This design was run with a modified .lib file in place of the original IHP SG13G2 PDK's. Gate delays, capacitances and power were changed (see the excerpt below), so these are not the results of the original IHP SG13G2. The PDK's .lef, .gds and wire RC files are unchanged.

`config.mk`:
```
export PLATFORM = ihp-sg13g2
export DESIGN_NAME = req_pri_arbiter
export DESIGN_NICKNAME = d
export VERILOG_FILES = /design/src/rtl/req_pri_arbiter.sv
export SDC_FILE = /design/constraint.sdc
export NUM_CORES = 1
export LEC_CHECK = 0
export BUFFER_PORTS_ARGS = -buffer_cell sg13g2_buf_1
export CAP_MARGIN = 25
export CORE_UTILIZATION = 50
export DETAILED_ROUTE_END_ITERATION = 8
export LIB_FILES = /design/modified/sg13g2_stdcell_typ_1p20V_25C.lib
export PLACE_DENSITY_LB_ADDON = 0.05
export SYNTH_ARGS = -nofsm -noshare
export SYNTH_HDL_FRONTEND = slang
export SYNTH_SLANG_ARGS = --single-unit
```
`constraint.sdc`:
```
create_clock -name clk -period 0.8 [get_ports clk]
set_input_delay 0.08 -clock clk [delete_from_list [all_inputs] [get_ports clk]]
set_output_delay 0.08 -clock clk [all_outputs]
set_load 0.05 [all_outputs]
```
`src/rtl/req_pri_arbiter.sv`:
```
// Registered N-way arbiter: highest-index-wins priority, grant hold, one-cycle
// turnaround gap and MAX_HOLD timeout. Define REQ_PRI_ARBITER_RR_EN for round-robin search.
module req_pri_arbiter #(
    parameter int N        = 8,
    parameter int ID_W     = $clog2(N),
    parameter int MAX_HOLD = 16
) (
    input  logic            clk,
    input  logic            rst,
    input  logic [N-1:0]    req,
    output logic [N-1:0]    gnt,
    output logic [ID_W-1:0] gnt_id,
    output logic            gnt_valid,
    output logic            timeout
);

    localparam int HC_W = (MAX_HOLD > 0) ? $clog2(MAX_HOLD + 1) : 1;
    localparam logic [HC_W-1:0] HC_MAX = HC_W'((MAX_HOLD > 0) ? MAX_HOLD : 1);
    localparam logic [N-1:0] ONE_HOT0 = {{(N-1){1'b0}}, 1'b1};

    typedef enum logic [1:0] {
        IDLE  = 2'd0,
        GRANT = 2'd1,
        GAP   = 2'd2
    } state_t;

    state_t          r_state;
    logic [N-1:0]    r_gnt;
    logic [ID_W-1:0] r_gnt_id;
    logic            r_timeout;
    logic [HC_W-1:0] r_hold_cnt;
    logic [ID_W-1:0] r_last_id;

    state_t          w_next_state;
    logic [N-1:0]    w_next_gnt;
    logic [ID_W-1:0] w_next_gnt_id;
    logic            w_next_timeout;
    logic [HC_W-1:0] w_next_hold_cnt;
    logic [ID_W-1:0] w_next_last_id;
    logic [ID_W-1:0] w_win_id;

`ifdef REQ_PRI_ARBITER_RR_EN
    // Search last_id-1, last_id-2, ... (mod N); the last assignment in the loop wins,
    // so iterate from the lowest-priority candidate (last_id itself) upward.
    always_comb begin
        w_win_id = '0;
        for (int k = N - 1; k >= 0; k--) begin
            if (req[(int'(r_last_id) + 2 * N - 1 - k) % N]) begin
                w_win_id = ID_W'((int'(r_last_id) + 2 * N - 1 - k) % N);
            end
        end
    end
`else
    logic w_unused_last_id;
    assign w_unused_last_id = ^r_last_id;

    always_comb begin
        w_win_id = '0;
        for (int i = 0; i < N; i++) begin
            if (req[i]) begin
                w_win_id = ID_W'(i);
            end
        end
    end
`endif

    always_comb begin
        w_next_state    = r_state;
        w_next_gnt      = r_gnt;
        w_next_gnt_id   = r_gnt_id;
        w_next_timeout  = 1'b0;
        w_next_hold_cnt = r_hold_cnt;
        w_next_last_id  = r_last_id;

        case (r_state)
            IDLE, GAP: begin
                if (|req) begin
                    w_next_state    = GRANT;
                    w_next_gnt      = ONE_HOT0 << w_win_id;
                    w_next_gnt_id   = w_win_id;
                    w_next_hold_cnt = HC_W'(1);
                    w_next_last_id  = w_win_id;
                end else begin
                    w_next_state    = IDLE;
                    w_next_gnt      = '0;
                end
            end
            GRANT: begin
                if (!req[r_gnt_id]) begin
                    w_next_state    = GAP;
                    w_next_gnt      = '0;
                    w_next_hold_cnt = '0;
                end else if ((MAX_HOLD != 0) && (r_hold_cnt == HC_MAX)) begin
                    w_next_state    = GAP;
                    w_next_gnt      = '0;
                    w_next_hold_cnt = '0;
                    w_next_timeout  = 1'b1;
                end else if (r_hold_cnt < HC_MAX) begin
                    w_next_hold_cnt = r_hold_cnt + HC_W'(1);
                end
            end
            default: begin
                w_next_state = IDLE;
                w_next_gnt   = '0;
            end
        endcase
    end

    always_ff @(posedge clk) begin
        if (rst) begin
            r_state    <= IDLE;
            r_gnt      <= '0;
            r_gnt_id   <= '0;
            r_timeout  <= 1'b0;
            r_hold_cnt <= '0;
            r_last_id  <= '0;
        end else begin
            r_state    <= w_next_state;
            r_gnt      <= w_next_gnt;
            r_gnt_id   <= w_next_gnt_id;
            r_timeout  <= w_next_timeout;
            r_hold_cnt <= w_next_hold_cnt;
            r_last_id  <= w_next_last_id;
        end
    end

    assign gnt       = r_gnt;
    assign gnt_id    = r_gnt_id;
    assign gnt_valid = |r_gnt;
    assign timeout   = r_timeout;

endmodule

```
`ihp-sg13g2_excerpts/config.mk`:
```
# Some lines of ihp-sg13g2/config.mk
# The design's config.mk overrides what is set with ?=.
export DONT_USE_CELLS += \
sg13g2_lgcp_1 \
sg13g2_sighold \
sg13g2_slgcp_1 \
sg13g2_dfrbp_2
export MIN_ROUTING_LAYER    ?= Metal2
export MAX_ROUTING_LAYER    ?= Metal5
```
`ihp-sg13g2_excerpts/tech.lef`:
```
# Some lines of ihp-sg13g2/lef/sg13g2_tech.lef
LAYER Metal2
  TYPE ROUTING ;
  DIRECTION VERTICAL ;
  PITCH 0.48 ;
  WIDTH 0.20 ;
END Metal2
LAYER Metal3
  TYPE ROUTING ;
  DIRECTION HORIZONTAL ;
  PITCH 0.42 ;
  WIDTH 0.20 ;
END Metal3
LAYER Metal4
  TYPE ROUTING ;
  DIRECTION VERTICAL ;
  PITCH 0.48 ;
  WIDTH 0.20 ;
END Metal4
LAYER Metal5
  TYPE ROUTING ;
  DIRECTION HORIZONTAL ;
  PITCH 0.42 ;
  WIDTH 0.20 ;
END Metal5
# Some lines of ihp-sg13g2/lef/sg13g2_stdcell.lef
SITE CoreSite
  CLASS CORE ;
  SIZE 0.48 BY 3.78 ;
END CoreSite
```
`ihp-sg13g2_excerpts/setRC.tcl`:
```
# Some lines of ihp-sg13g2/setRC.tcl
# Resistance in kohm and capacitance in pF, per um of wire. Final timing uses extracted values instead.
set_layer_rc -layer Metal2 -resistance 2.53519E-03 -capacitance 1.69121E-04
set_layer_rc -layer Metal3 -resistance 1.54329E-03 -capacitance 1.82832E-04
set_layer_rc -layer Metal4 -resistance 6.31424E-04 -capacitance 1.66454E-04
set_layer_rc -layer Metal5 -resistance 6.84051E-04 -capacitance 8.57431E-05
set_wire_rc -signal -resistance 2.07259E-03 -capacitance 1.73072E-04
set_wire_rc -clock -resistance 2.48603E-03 -capacitance 1.44812E-04
```
`ihp-sg13g2_excerpts/modified/cells.lib`:
```
/* modified .lib (not the original values) */
/* Excerpt of the modified library that the flow read. Cells: for some kinds of gate, the type with
   the most instances after synthesis (run 1). It also covers part of the worst setup path after
   synthesis (run 1). Some of that path's arcs have their delay table, with only the index points
   near the path's slews and loads. Where several tables fit an arc's edges, the slowest sets its
   delay; tables that set no delay on this path are left out. Further tables are examples, with
   their first few index points only. Other cells, attributes and tables are omitted. */
/* /design/modified/sg13g2_stdcell_typ_1p20V_25C.lib (modified) */
library (sg13g2_stdcell_typ_1p20V_25C) {
  delay_model : table_lookup;
  capacitive_load_unit (1,pf);
  leakage_power_unit : "1pW";
  time_unit : "1ns";
  voltage_unit : "1V";
  input_threshold_pct_fall : 50;
  input_threshold_pct_rise : 50;
  nom_voltage : 1.2;
  output_threshold_pct_fall : 50;
  output_threshold_pct_rise : 50;
  slew_lower_threshold_pct_fall : 20;
  slew_lower_threshold_pct_rise : 20;
  slew_upper_threshold_pct_fall : 80;
  slew_upper_threshold_pct_rise : 80;
  power_lut_template (POWER_7x7ds1) {
    variable_1 : input_transition_time;
    variable_2 : total_output_net_capacitance;
  }
  lu_table_template (TIMING_DELAY_7x7ds1) {
    variable_1 : input_net_transition;
    variable_2 : total_output_net_capacitance;
  }
  power_lut_template (passive_POWER_7x1ds1) {
    variable_1 : input_transition_time;
  }
  cell (sg13g2_a21oi_1) {
    area : 9.072;
    cell_leakage_power : 119.056;
    pin (Y) {
      direction : "output";
      function : "!((A1*A2)+B1)";
      internal_power () {
        related_pin : "B1";
        rise_power (POWER_7x7ds1) {
          index_1 ("0.0186, 0.0966, 0.174");
          index_2 ("0.001, 0.0234");
          values ( \
            "0.00222683, 0.00267113", \
            "0.0021678, 0.00242401", \
            "0.00232072, 0.002348" \
          );
        }
      }
    }
    pin (A1) {
      direction : "input";
      capacitance : 0.00316462;
    }
    pin (A2) {
      direction : "input";
      capacitance : 0.00320196;
    }
    pin (B1) {
      direction : "input";
      capacitance : 0.0030222;
    }
  }
  cell (sg13g2_a22oi_1) {
    area : 10.8486;
    pin (Y) {
      direction : "output";
      function : "!((A1*A2)+(B1*B2))";
      timing () {
        related_pin : "A1";
        timing_sense : negative_unate;
        timing_type : combinational;
        when : "(A2 * B1)";
        cell_rise (TIMING_DELAY_7x7ds1) {
          index_1 ("0.0186, 0.0966");
          index_2 ("0.001, 0.0234, 0.039");
          values ( \
            "0.0389342, 0.133596, 0.198534", \
            "0.0590602, 0.157576, 0.222782" \
          );
        }
      }
    }
    pin (A1) {
      direction : "input";
      capacitance : 0.00325879;
    }
    pin (A2) {
      direction : "input";
      capacitance : 0.00325047;
    }
    pin (B1) {
      direction : "input";
      capacitance : 0.00318976;
    }
    pin (B2) {
      direction : "input";
      capacitance : 0.00316616;
    }
  }
  cell (sg13g2_and2_1) {
    area : 9.072;
    cell_leakage_power : 99.0792;
    pin (X) {
      direction : "output";
      function : "(A*B)";
      timing () {
        related_pin : "A";
        timing_sense : positive_unate;
        timing_type : combinational;
        cell_rise (TIMING_DELAY_7x7ds1) {
          index_1 ("0.0186, 0.0966");
          index_2 ("0.001, 0.0234, 0.039");
          values ( \
            "0.0377896, 0.0769967, 0.101907", \
            "0.0561377, 0.0958996, 0.120767" \
          );
        }
      }
    }
    pin (A) {
      direction : "input";
      capacitance : 0.00282224;
    }
    pin (B) {
      direction : "input";
      capacitance : 0.00281509;
    }
  }
  cell (sg13g2_buf_2) {
    area : 9.072;
    cell_leakage_power : 127.081;
    pin (X) {
      direction : "output";
      function : "A";
    }
    pin (A) {
      direction : "input";
      capacitance : 0.00285499;
    }
  }
  cell (sg13g2_buf_8) {
    area : 23.5872;
    pin (X) {
      direction : "output";
      function : "A";
      timing () {
        related_pin : "A";
        timing_sense : positive_unate;
        timing_type : combinational;
        cell_fall (TIMING_DELAY_7x7ds1) {
          index_1 ("0.0186, 0.0966, 0.174");
          index_2 ("0.001, 0.1872, 0.312");
          values ( \
            "0.0390853, 0.0797221, 0.101867", \
            "0.0621228, 0.10351, 0.125692", \
            "0.0774609, 0.120189, 0.142381" \
          );
        }
      }
    }
    pin (A) {
      direction : "input";
      capacitance : 0.0093367;
    }
  }
  cell (sg13g2_dfrbpq_1) {
    area : 48.9888;
    cell_leakage_power : 622.83;
    pin (Q) {
      direction : "output";
      function : "IQ";
      timing () {
        related_pin : "CLK";
        timing_sense : non_unate;
        timing_type : rising_edge;
        cell_rise (TIMING_DELAY_7x7ds1) {
          index_1 ("0.0186, 0.0966, 0.174");
          index_2 ("0.0648, 0.108, 0.18");
          values ( \
            "0.205413, 0.278333, 0.399831", \
            "0.228534, 0.301503, 0.423078", \
            "0.244105, 0.317051, 0.438578" \
          );
        }
      }
    }
    pin (CLK) {
      direction : "input";
      capacitance : 0.00315744;
      internal_power () {
        rise_power (passive_POWER_7x1ds1) {
          index_1 ("0.0186, 0.0966");
          values ( \
            "0.0104945, 0.0101275" \
          );
        }
      }
    }
    pin (D) {
      direction : "input";
      capacitance : 0.00161837;
    }
    pin (RESET_B) {
      direction : "input";
      capacitance : 0.00579879;
    }
    ff (IQ,IQN) {
      clear : "RESET_B'";
      clocked_on : "CLK";
      next_state : "D";
    }
  }
  cell (sg13g2_inv_1) {
    area : 5.4432;
    cell_leakage_power : 44.7323;
    pin (Y) {
      direction : "output";
      function : "!(A)";
      timing () {
        related_pin : "A";
        timing_sense : negative_unate;
        timing_type : combinational;
        cell_rise (TIMING_DELAY_7x7ds1) {
          index_1 ("0.0186, 0.0966, 0.174");
          index_2 ("0.001, 0.0234, 0.039");
          values ( \
            "0.0121332, 0.0500892, 0.0756008", \
            "0.0235017, 0.0751536, 0.101682", \
            "0.029181, 0.0950077, 0.12463" \
          );
        }
      }
    }
    pin (A) {
      direction : "input";
      capacitance : 0.00389973;
    }
  }
  cell (sg13g2_mux2_1) {
    area : 18.144;
    cell_leakage_power : 147.803;
    pin (X) {
      direction : "output";
      function : "(!S*A0)+(S*A1)";
    }
    pin (A0) {
      direction : "input";
      capacitance : 0.00339227;
    }
    pin (A1) {
      direction : "input";
      capacitance : 0.00351922;
    }
    pin (S) {
      direction : "input";
      capacitance : 0.00616138;
    }
  }
  cell (sg13g2_mux2_2) {
    area : 19.9584;
    pin (X) {
      direction : "output";
      function : "(!S*A0)+(S*A1)";
      timing () {
        related_pin : "S";
        timing_sense : negative_unate;
        timing_type : combinational;
        when : "(A0 * !A1)";
        cell_fall (TIMING_DELAY_7x7ds1) {
          index_1 ("0.0966, 0.174, 0.3294, 0.6408");
          index_2 ("0.001, 0.0468, 0.078");
          values ( \
            "0.15852, 0.223174, 0.254202", \
            "0.175992, 0.240486, 0.271652", \
            "0.201118, 0.265577, 0.296586", \
            "0.237792, 0.302129, 0.33349" \
          );
        }
      }
    }
    pin (A0) {
      direction : "input";
      capacitance : 0.00338194;
    }
    pin (A1) {
      direction : "input";
      capacitance : 0.00350783;
    }
    pin (S) {
      direction : "input";
      capacitance : 0.00615146;
    }
  }
  cell (sg13g2_nand3_1) {
    area : 9.072;
    cell_leakage_power : 86.313;
    pin (Y) {
      direction : "output";
      function : "!(A*B*C)";
      timing () {
        related_pin : "A";
        timing_sense : negative_unate;
        timing_type : combinational;
        cell_rise (TIMING_DELAY_7x7ds1) {
          index_1 ("0.0186, 0.0966, 0.174");
          index_2 ("0.001, 0.0234");
          values ( \
            "0.0199825, 0.069722", \
            "0.0384495, 0.103247", \
            "0.0476131, 0.129888" \
          );
        }
      }
      internal_power () {
        related_pin : "C";
        rise_power (POWER_7x7ds1) {
          index_1 ("0.0186, 0.0966, 0.174");
          index_2 ("0.001, 0.0234");
          values ( \
            "0.00239822, 0.00241038", \
            "0.00218173, 0.00230158", \
            "0.00224279, 0.00224406" \
          );
        }
      }
    }
    pin (A) {
      direction : "input";
      capacitance : 0.00293737;
    }
    pin (B) {
      direction : "input";
      capacitance : 0.00306968;
    }
    pin (C) {
      direction : "input";
      capacitance : 0.00303875;
    }
  }
  cell (sg13g2_nor2_1) {
    area : 7.2576;
    cell_leakage_power : 80.4358;
    pin (Y) {
      direction : "output";
      function : "!(A+B)";
    }
    pin (A) {
      direction : "input";
      capacitance : 0.00328393;
    }
    pin (B) {
      direction : "input";
      capacitance : 0.00315258;
    }
  }
  cell (sg13g2_nor3_1) {
    area : 9.072;
    pin (Y) {
      direction : "output";
      function : "!(A+B+C)";
      timing () {
        related_pin : "C";
        timing_sense : negative_unate;
        timing_type : combinational;
        cell_fall (TIMING_DELAY_7x7ds1) {
          index_1 ("0.0186, 0.0966, 0.174");
          index_2 ("0.001, 0.0234");
          values ( \
            "0.0157503, 0.0483826", \
            "0.0312994, 0.0788324", \
            "0.0394748, 0.101499" \
          );
        }
      }
    }
    pin (A) {
      direction : "input";
      capacitance : 0.00325186;
    }
    pin (B) {
      direction : "input";
      capacitance : 0.00326404;
    }
    pin (C) {
      direction : "input";
      capacitance : 0.00313066;
    }
  }
  cell (sg13g2_o21ai_1) {
    area : 9.072;
    cell_leakage_power : 154.501;
    pin (Y) {
      direction : "output";
      function : "!((A1+A2)*B1)";
      timing () {
        related_pin : "A1";
        timing_sense : negative_unate;
        timing_type : combinational;
        cell_rise (TIMING_DELAY_7x7ds1) {
          index_1 ("0.0186, 0.0966");
          index_2 ("0.001, 0.0234");
          values ( \
            "0.0441154, 0.147594", \
            "0.0629299, 0.168981" \
          );
        }
      }
    }
    pin (A1) {
      direction : "input";
      capacitance : 0.0047876;
    }
    pin (A2) {
      direction : "input";
      capacitance : 0.00474365;
    }
    pin (B1) {
      direction : "input";
      capacitance : 0.00455767;
    }
  }
  cell (sg13g2_or2_1) {
    area : 9.072;
    cell_leakage_power : 125.236;
    pin (X) {
      direction : "output";
      function : "(A+B)";
      timing () {
        related_pin : "A";
        timing_sense : positive_unate;
        timing_type : combinational;
        cell_rise (TIMING_DELAY_7x7ds1) {
          index_1 ("0.0186, 0.0966, 0.174");
          index_2 ("0.001, 0.0234, 0.039");
          values ( \
            "0.0445297, 0.0966494, 0.130961", \
            "0.073889, 0.126422, 0.160776", \
            "0.0928226, 0.146043, 0.180364" \
          );
        }
      }
    }
    pin (A) {
      direction : "input";
      capacitance : 0.00316;
    }
    pin (B) {
      direction : "input";
      capacitance : 0.00294031;
    }
  }
  cell (sg13g2_tiehi) {
    area : 7.2576;
    cell_leakage_power : 66.1954;
    pin (L_HI) {
      direction : "output";
      function : "1";
    }
  }
}
```
# results with the modified .lib
== Use of the excerpt's cells after synthesis (run 1) ==
{| class="wikitable"
|+ Instances and area
! cell !! count !! area (µm²)
|-
| dfrbpq_1 || 19 || 930.8
|-
| a21oi_1 || 14 || 127.0
|-
| nand3_1 || 11 || 99.8
|-
| nor2_1 || 8 || 58.1
|-
| inv_1 || 6 || 32.7
|-
| o21ai_1 || 5 || 45.4
|-
| or2_1 || 4 || 36.3
|-
| mux2_1 || 3 || 54.4
|-
| buf_2 || 3 || 27.2
|-
| nor3_1 || 3 || 27.2
|-
| mux2_2 || 2 || 39.9
|-
| and2_1 || 2 || 18.1
|-
| buf_8 || 1 || 23.6
|-
| a22oi_1 || 1 || 10.8
|-
| tiehi || 1 || 7.3
|-
| other types (14) || 46 || 526.2
|-
| all cells || 129 || 2064.7
|}

== Worst setup path after synthesis (run 1), arc by arc ==
Ideal clock, no wire load.

* Kind: register to register
* Clock arrival at the launching flip-flop: 0.0000 ns

{| class="wikitable"
|+ Arcs
! cell !! timing arc !! edges !! slew at the input (ns) !! fanout !! load capacitance (pF) !! cell delay (ns) !! output arrival (ns)
|-
| dfrbpq_1 || CLK->Q || rise->rise || 0.0000 || 6 || 0.0795 || 0.2248 || 0.2248
|-
| mux2_2 || S->X || rise->fall || 0.2002 || 1 || 0.0033 || 0.1835 || 0.4083
|-
| mux4_1 || A1->X || fall->fall || 0.0302 || 7 || 0.0267 || 0.2085 || 0.6167
|-
| buf_8 || A->X || fall->fall || 0.0907 || 10 || 0.0295 || 0.0667 || 0.6834
|-
| a22oi_1 || A1->Y || fall->rise || 0.0179 || 1 || 0.0032 || 0.0481 || 0.7316
|-
| nor3_1 || C->Y || rise->fall || 0.0501 || 1 || 0.0016 || 0.0231 || 0.7547
|}

* Arrival time: 0.7547 ns
* Required time: 0.7276 ns
* Slack: -0.0270 ns

# results with the modified .lib
==> results.txt, run 1 <==
- Status: finished clean
- Power share of the combinational group: 0.166
- Leaving out fill and tap cells, the most frequent cell in the layout is sg13g2_buf_1.
- Layout area overhead: 18.9%
- TritonCTS Buffers: 5
* Reg-to-Reg End: r_hold_cnt[0]
- In this run the most critical hold path is launched from rst.
- TritonCTS clock tree: built
* Fin crit share: 0.953
* Syn Inst Count: 129
- Utilization after layout: 0.636
- After layout, the design draws a total of 2.07 mW.
- Total number of clock tree sinks: 19
- Starting Density: 0.535
- The worst setup path is launched from a flip-flop.
* Overflow after GRT: 0
* Clock root buffer: sg13g2_buf_2
- The die is 99.3 um tall.
- Min Hold Slack: 96.7 ps
- Hold Crit Class: primary input to flip-flop
* Unrepaired setup endpoints after global routing: yes
- Slew of the pin with the lowest slew margin: 184 ps
* Fin. Hold Viols: 0
- The number of antenna diodes in the final layout is 0.
- Counting instances, the worst hold path has a depth of 2.
* Share of cells above drive strength 1: 0.0656
- Input and output buffers added on the ports amount to 22.
- First-pass detailed-route iteration total: 4
* DRT iter0 DRCs: 102
- # setup viols final: 0
* Number of cells after detailed placement: 174
- Highest-count cells in the layout ignoring fill and taps: sg13g2_buf_1, sg13g2_tiehi, sg13g2_dfrbpq_1
* Worst-case clock buffer depth: 2
- Fraction of the yosys area taken by sequential cells: 0.451
* Fmax: 1310 MHz
* Stage delay of the slowest cell on the critical path: 180 ps
- The worst hold path terminates at r_hold_cnt[0].
* Switching Fraction: 0.231
- Cell internal power was estimated by the tool at 1.59 mW.
* Gpl congestion: 0.529
- Clock slew at the register clock pins of the worst setup and hold paths: 40 ps
- The signal on the critical path passes through mux2_1 -> mux4_1 -> buf_4 -> nand2_1 -> a221oi_1.
- Fill cell total of the finished layout: 223
- Tap insertion was completed with 0 tapcells.
- Clock network fraction of total power: 0.207
- Total Die Area: 9850 um2
* Detailed placement HPWL: 3210 um
* Global-route wire length before repair: 6730 um
* Multi-input logic area: 1030 um2
- Static leakage: 103 nW
* Site row count: 16
* Final instance area: 2450 um2
- After detailed routing, the number of vias per cell comes to 6.15.
- Buffers inserted to repair hold after CTS numbered 0.
- Minimum setup slack among reg-to-reg paths: 40 ps
- The count of pins over their slew limit was 0.
* WL per Instance: 21.7 um
- Worst-Skew Late Latency: 120 ps
- Clock skew on the completed layout was measured at 9.13 ps.
* Summed instance area of the synthesized netlist: 2060 um2
- Yosys warnings: 1
- Period minus WS final: 763 ps
- The number of global-route vias before repair is 1149.
- Critical path endpoint category: flip-flop
* Net Switching: 0.477 mW
- Die outline width: 99.3 um
* Required time at the endpoint of the critical path: 830 ps
* Worst-path maximum fanout: 8
- At the worst endpoint, the arrival time is 790 ps.
* Initial antenna violation count: 0
- Main synth FF type: sg13g2_dfrbpq_1
- The core region is 3860 um2.
* Largest net degree at the start of global routing: 9
- The routed design uses 233 um of Metal4 wire.
- Cell Area, Placed: 2370 um2
- Wl on Metal2: 2100 um
* Sequential cell fraction of total power: 0.627
* Startpoint of the most critical register-to-register path: gnt_id[2]
* WS Path Type: flip-flop to flip-flop
- In this run the tightest slew margin relative to its limit is 0.927.
- Final TNS setup: 0 ps
- Maximum vdd ir drop: 7.81 mV
- CP max-delay cell: sg13g2_mux4_1
- Summed over all layers, the routed wires come to 3970 um.
* Power Density: 841 nW/um2
* Max-fanout violation count: 0
- Max capacitance violation total: 0
- Min setup slack post-route: 37.3 ps
- Once detail routing completed, the nets flagged for antenna violations numbered 0.
- The routed layout has 1126 vias.
* Detailed-routed wire length on Metal3: 1640 um
- Post-synth cell types: 29
- For the worst flop-to-flop path, the logic depth is 5.
- Worst-case setup slack after placement: 8.28 ps
* Average cell area after synthesis: 16.0 um2
- Total I/O pin count: 23
- After synthesis the netlist holds a flip-flop and latch count of 19.
- In the routed design, unresolved DRC markers number 0.
- Registers take 933 um2.
* Number of H-tree branching levels: 2
- Global router's overall resource usage: 0.0636
* Non-filler instance count after layout: 183
* Net count of the finished layout: 192
-- flip-flops by register name (all words and copies together) (netlist names) --
signal	cells
gnt_id	3
gnt	8
r_hold_cnt	5
r_state	2
timeout	1
-- routing by layer --
layer	global-route usage	vias to the layer above	share of wire
Metal5	0	-	0
Metal1	-	576	-
Metal4	0.00356	0	0.059
Metal3	0.0878	47	0.41
Metal2	0.175	503	0.53
-- worst max-delay path, delay by kind of cell, from the launching register on --
| family | cells | cell delay, ps |
|---|---|---|
| AOI/OAI and AO/OA | 1 | 110 |
| buffers and inverters | 1 | 80 |
| DFF | 1 | 140 |
| muxes | 2 | 300 |
| and+or+nand+nor | 1 | 40 |
-- repair_timing --
action	4_1_cts	5_1_grt
resized for setup	1	1
endpoints found under the setup margin	1	2
gates cloned	0	0
pin swaps	0	1
endpoints found under the hold margin	0	0
setup buffers	0	1
-- synth_stat cells (4+ instances only) --
| library cell | n | area [um2] |
|---|---|---|
| sg13g2_a21o_1 | 4 | 50.8 |
| sg13g2_a21oi_1 | 14 | 127 |
| sg13g2_dfrbpq_1 | 19 | 931 |
| sg13g2_inv_1 | 6 | 32.7 |
| sg13g2_nand2_1 | 7 | 50.8 |
| sg13g2_nand2b_1 | 4 | 36.3 |
| sg13g2_nand3_1 | 11 | 99.8 |
| sg13g2_nand4_1 | 10 | 109 |
| sg13g2_nor2_1 | 8 | 58.1 |
| sg13g2_nor2b_1 | 4 | 36.3 |
| sg13g2_nor4_1 | 4 | 43.5 |
| sg13g2_o21ai_1 | 5 | 45.4 |
| sg13g2_or2_1 | 4 | 36.3 |
-- how the worst max path moves through the flow --
stage          startpoint       endpoint  slack, ps  cells past startpoint
3_5_place_dp       req[6]  r_hold_cnt[0]          8                      6
4_1_cts         gnt_id[2]  r_hold_cnt[0]         20                      5
2_1_floorplan   gnt_id[2]  r_hold_cnt[4]         50                      5
5_1_grt         gnt_id[2]  r_hold_cnt[0]         -2                      5
3_3_place_gp       req[3]  r_hold_cnt[0]         70                      6
6_report        gnt_id[2]  r_hold_cnt[0]         40                      5
-- logic make-up after synthesis --
group           synth area share
compound gates             0.127
buf+inv                   0.0475
flops                      0.451
mux                       0.0641
other cells              0.00352
simple gates               0.307
-- power groups by stage --
stage | sequential, mW | combinational, mW | clock [mW]
2_1_floorplan | 1.34 | 0.226 | 0
3_3_place_gp | 1.31 | 0.323 | 0
3_5_place_dp | 1.31 | 0.328 | 0
4_1_cts | 1.30 | 0.332 | 0.439
5_1_grt | 1.30 | 0.375 | 0.477
6_report | 1.30 | 0.342 | 0.428
-- area by class of cell --
| cell class | count | share of cell area |
|---|---|---|
| Timing Repair Buffer | 34 | 0.103 |
| Inverter | 6 | 0.0133 |
| Sequential cell | 19 | 0.380 |
| Tie cell | 19 | 0.0562 |
| Multi-Input combinational cell | 97 | 0.419 |
| Clock buffer | 8 | 0.0281 |
Note: power is estimated with default switching activity, not from simulation.
==> inputs of run 2 (changes only) <==
- PLACE_DENSITY_LB_ADDON: 0.05 -> 0.15
# results with the modified .lib
==> run 2 against run 1 <==
  * Non-clock buffer count is 1 lower
  * Die area stayed put
  * Worst setup slack better by 5.6 ps
  * Count of clock-buffer cells in the layout did not move
  * Critical path depth did not move
  * First-iteration DRC count down 7.8%
  * Global-route usage is 0.16 points lower
  * Final cell count shrank 0.55%
  * Clock power fell by 2%
==> results.txt, run 2 (synthesis gave the netlist of run 1 again) <==
* Status: finished clean (unchanged)
- Remaining routing DRC violations: 0 (unchanged)
- Post-detailed-route via-to-cell ratio: 6.09 (was 6.15)
- Share of cells above drive strength 1: 0.0659 (was 0.0656)
- The family of cells with the greatest summed delay on the critical path is multiplexers (unchanged).
- Area of the core: 3860 um2 (unchanged)
- Endpoint of the worst hold path: r_hold_cnt[0] (unchanged)
* Leading cell type in the layout, fill and taps excluded: sg13g2_buf_1 (unchanged)
* Fill cell total of the finished layout: 205 (was 223)
- Final TNS setup: 0 ps (unchanged)
- The kind of path behind the tightest hold check is primary input to flip-flop (unchanged).
- Global-route wire length before repair: 6520 um (was 6730 um)
- The number of global-route vias before repair is 1096 (was 1149).
- Startpoint kind of the worst setup timing path: flip-flop (unchanged)
- WL per Instance: 21.4 um (was 21.7 um)
* First-pass detailed-route iteration total: 4 (unchanged)
- Stage delay of the slowest cell on the critical path: 180 ps (about the same)
- Fin. Hold Viols: 0 (unchanged)
- Startpoint of the most critical register-to-register path: gnt_id[2] (unchanged)
- Crit path buffers/inverters: 1 (unchanged)
- Worst-case clock buffer depth: 2 (unchanged)
- Min-Delay Startpoint: rst (unchanged)
- Worst endpoint data arrival time: 790 ps (about the same)
- WS Path Type: flip-flop to flip-flop (unchanged)
- The maximum number of pins on one net before global-route repair was 9 (unchanged).
* Initial antenna violation count: 0 (unchanged)
* Total I/O pin count: 23 (unchanged)
* Highest-count cells in the layout ignoring fill and taps: sg13g2_buf_1, sg13g2_tiehi, sg13g2_dfrbpq_1 (unchanged)
- Fmax: 1320 MHz (was 1310 MHz)
- Site row count: 16 (unchanged)
* DRT iter0 DRCs: 94 (was 102)
- The number of nets with antenna violations after routing came to 0 (unchanged).
* Max capacitance violation total: 0 (unchanged)
- The tightest slew margin relative to the limit came to 0.928 (was 0.927).
- Total area of sequential cells: 933 um2 (unchanged)
* Total number of clock tree sinks: 19 (unchanged)
- The count of inserted tapcells came to 0 (unchanged).
- Max-fanout violation count: 0 (unchanged)
* Quantity of hold-fixing buffers added after cts: 0 (unchanged)
- Largest clock skew in the final design: 7.99 ps (was 9.13 ps)
- The destination of the worst register-to-register timing path was r_hold_cnt[0] (unchanged).
- The global-route total usage across every layer is 0.0620 (was 0.0636).
- The H-tree depth is 2 (unchanged).
* Buffer count from post-CTS setup fixing: 0 (unchanged)
* Worst-Skew Late Latency: 120 ps (about the same)
* TritonCTS Buffers: 5 (unchanged)
- The transition time of the tightest slew-check pin is 181 ps (was 184 ps).
- The die extent in y came to 99.3 um (unchanged).
- The largest vdd supply drop is 4.80 mV (was 7.81 mV).
- The routability congestion estimate from global placement is 0.576 (was 0.529).
- Starting Density: 0.535 (unchanged)
- Detailed placement HPWL: 3160 um (was 3210 um)
- The leakage component of the power came to 108 nW (was 103 nW).
* Period minus WS final: 757 ps (was 763 ps)
* Aggregate routed wire length: 3900 um (was 3970 um)
- The required time of the critical path is 830 ps (about the same).
* CP max-delay cell: sg13g2_mux4_1 (unchanged)
- Minimum setup slack among reg-to-reg paths: 40 ps (about the same)
- Number of antenna cells inserted: 0 (unchanged)
* Die outline width: 99.3 um (unchanged)
- The ratio of total power to cell area was 839 nW/um2 (was 841 nW/um2).
- The count of vias placed by the detailed router came to 1108 (was 1126).
- The combined area of the multi-input logic cells was 1030 um2 (unchanged).
- Clock root buffer: sg13g2_buf_2 (unchanged)
- The TritonCTS clock tree was built (unchanged).
- The number of flip-flops in the largest register came to 8 (unchanged).
- Critical path endpoint category: flip-flop (unchanged)
* Fin crit share: 0.946 (was 0.953)
* Crit-path cells: mux2_1 -> mux4_1 -> buf_2 -> nand2_1 -> a221oi_1 (was mux2_1 -> mux4_1 -> buf_4 -> nand2_1 -> a221oi_1)
- Count of final max-slew check failures: 0 (unchanged)
* Clock slew at the register clock pins of the worst setup and hold paths: 40 ps (about the same)
- Overflow after GRT: 0 (unchanged)
- Number of cells on the worst hold path: 2 (unchanged)
- The total setup violations reported at the end of the flow is 0 (unchanged).
- Port bufs: 22 (unchanged)
* Total Die Area: 9850 um2 (unchanged)
- The maximum net fanout on the critical path is 8 (unchanged).
- The area growth from synthesis to final layout came to 18.3% (was 18.9%).
* Net count of the finished layout: 191 (was 192)
- Min Hold Slack: 90.5 ps (was 96.7 ps)
- Unrepaired setup endpoints after global routing: no (was yes)
- The count of cells along the worst register-to-register path is 5 (unchanged).
[run 2: cell count changes in the layout (fill, tap and decap cells not counted)]
| cell | delta |
|---|---|
| sg13g2_buf_1 | -1 |
| sg13g2_buf_2 | +1 |
| sg13g2_buf_4 | -1 |
[run 2: through the flow]
stage / area, um2 / instances / setup WS (ps) / total power [mW] / utilization
final: 2440 / 182 / 42.9 / 2.05 / 0.633
after global routing: 2440 / 182 / 8.02 / 2.13 / 0.633
after CTS: 2440 / 182 / 24.2 / 2.06 / 0.632
after detailed placement: 2370 / 174 / 31.8 / 1.64 / 0.614
after global placement: 2370 / 174 / 64.3 / 1.63 / 0.614
after floorplan: 2200 / 147 / 49.5 / 1.56 / -
[run 2: final cells by class]
class,instances,area share
Multi-Input combinational cell,97,0.421
Sequential cell,19,0.382
Timing Repair Buffer,33,0.0988
Tie cell,19,0.0565
Clock buffer,8,0.0282
Inverter,6,0.0134
[run 2: what timing repair did]
| action | CTS | global route |
|---|---|---|
| setup endpoints to repair | 0 | 4 |
| endpoints found under the hold margin | 0 | 0 |
| resized for setup | 0 | 1 |
[run 2: power by group]
part           internal [mW]  switching, mW  total [mW]
Combinational          0.123          0.210       0.333
Clock                  0.193          0.225       0.419
Sequential              1.27         0.0315        1.30
[run 2: worst max-delay path by stage]
| stage | end | slack [ps] | depth (start not counted) | from |
|---|---|---|---|---|
| after floorplan | r_hold_cnt[4] | 50 | 5 | gnt_id[2] |
| final | r_hold_cnt[0] | 40 | 5 | gnt_id[2] |
| after detailed placement | r_hold_cnt[0] | 30 | 6 | req[3] |
| after global routing | r_hold_cnt[3] | 8 | 5 | gnt_id[2] |
| after CTS | r_hold_cnt[0] | 20 | 5 | gnt_id[2] |
| after global placement | r_hold_cnt[0] | 60 | 6 | req[3] |
[run 2: worst reg2reg max path: stages (launching register included)]
cell             delay [ps]
sg13g2_dfrbpq_2         140
sg13g2_mux2_1           120
sg13g2_mux4_1           180
sg13g2_buf_2             80
sg13g2_nand2_1           40
sg13g2_a221oi_1         110
[run 2: layer usage]
metal / track usage / up-vias / wire (um)
Metal5: 0 / - / 0
Metal4: 0.00152 / 0 / 204
Metal1: - / 578 / -
Metal3: 0.0855 / 31 / 1620
Metal2: 0.172 / 499 / 2080
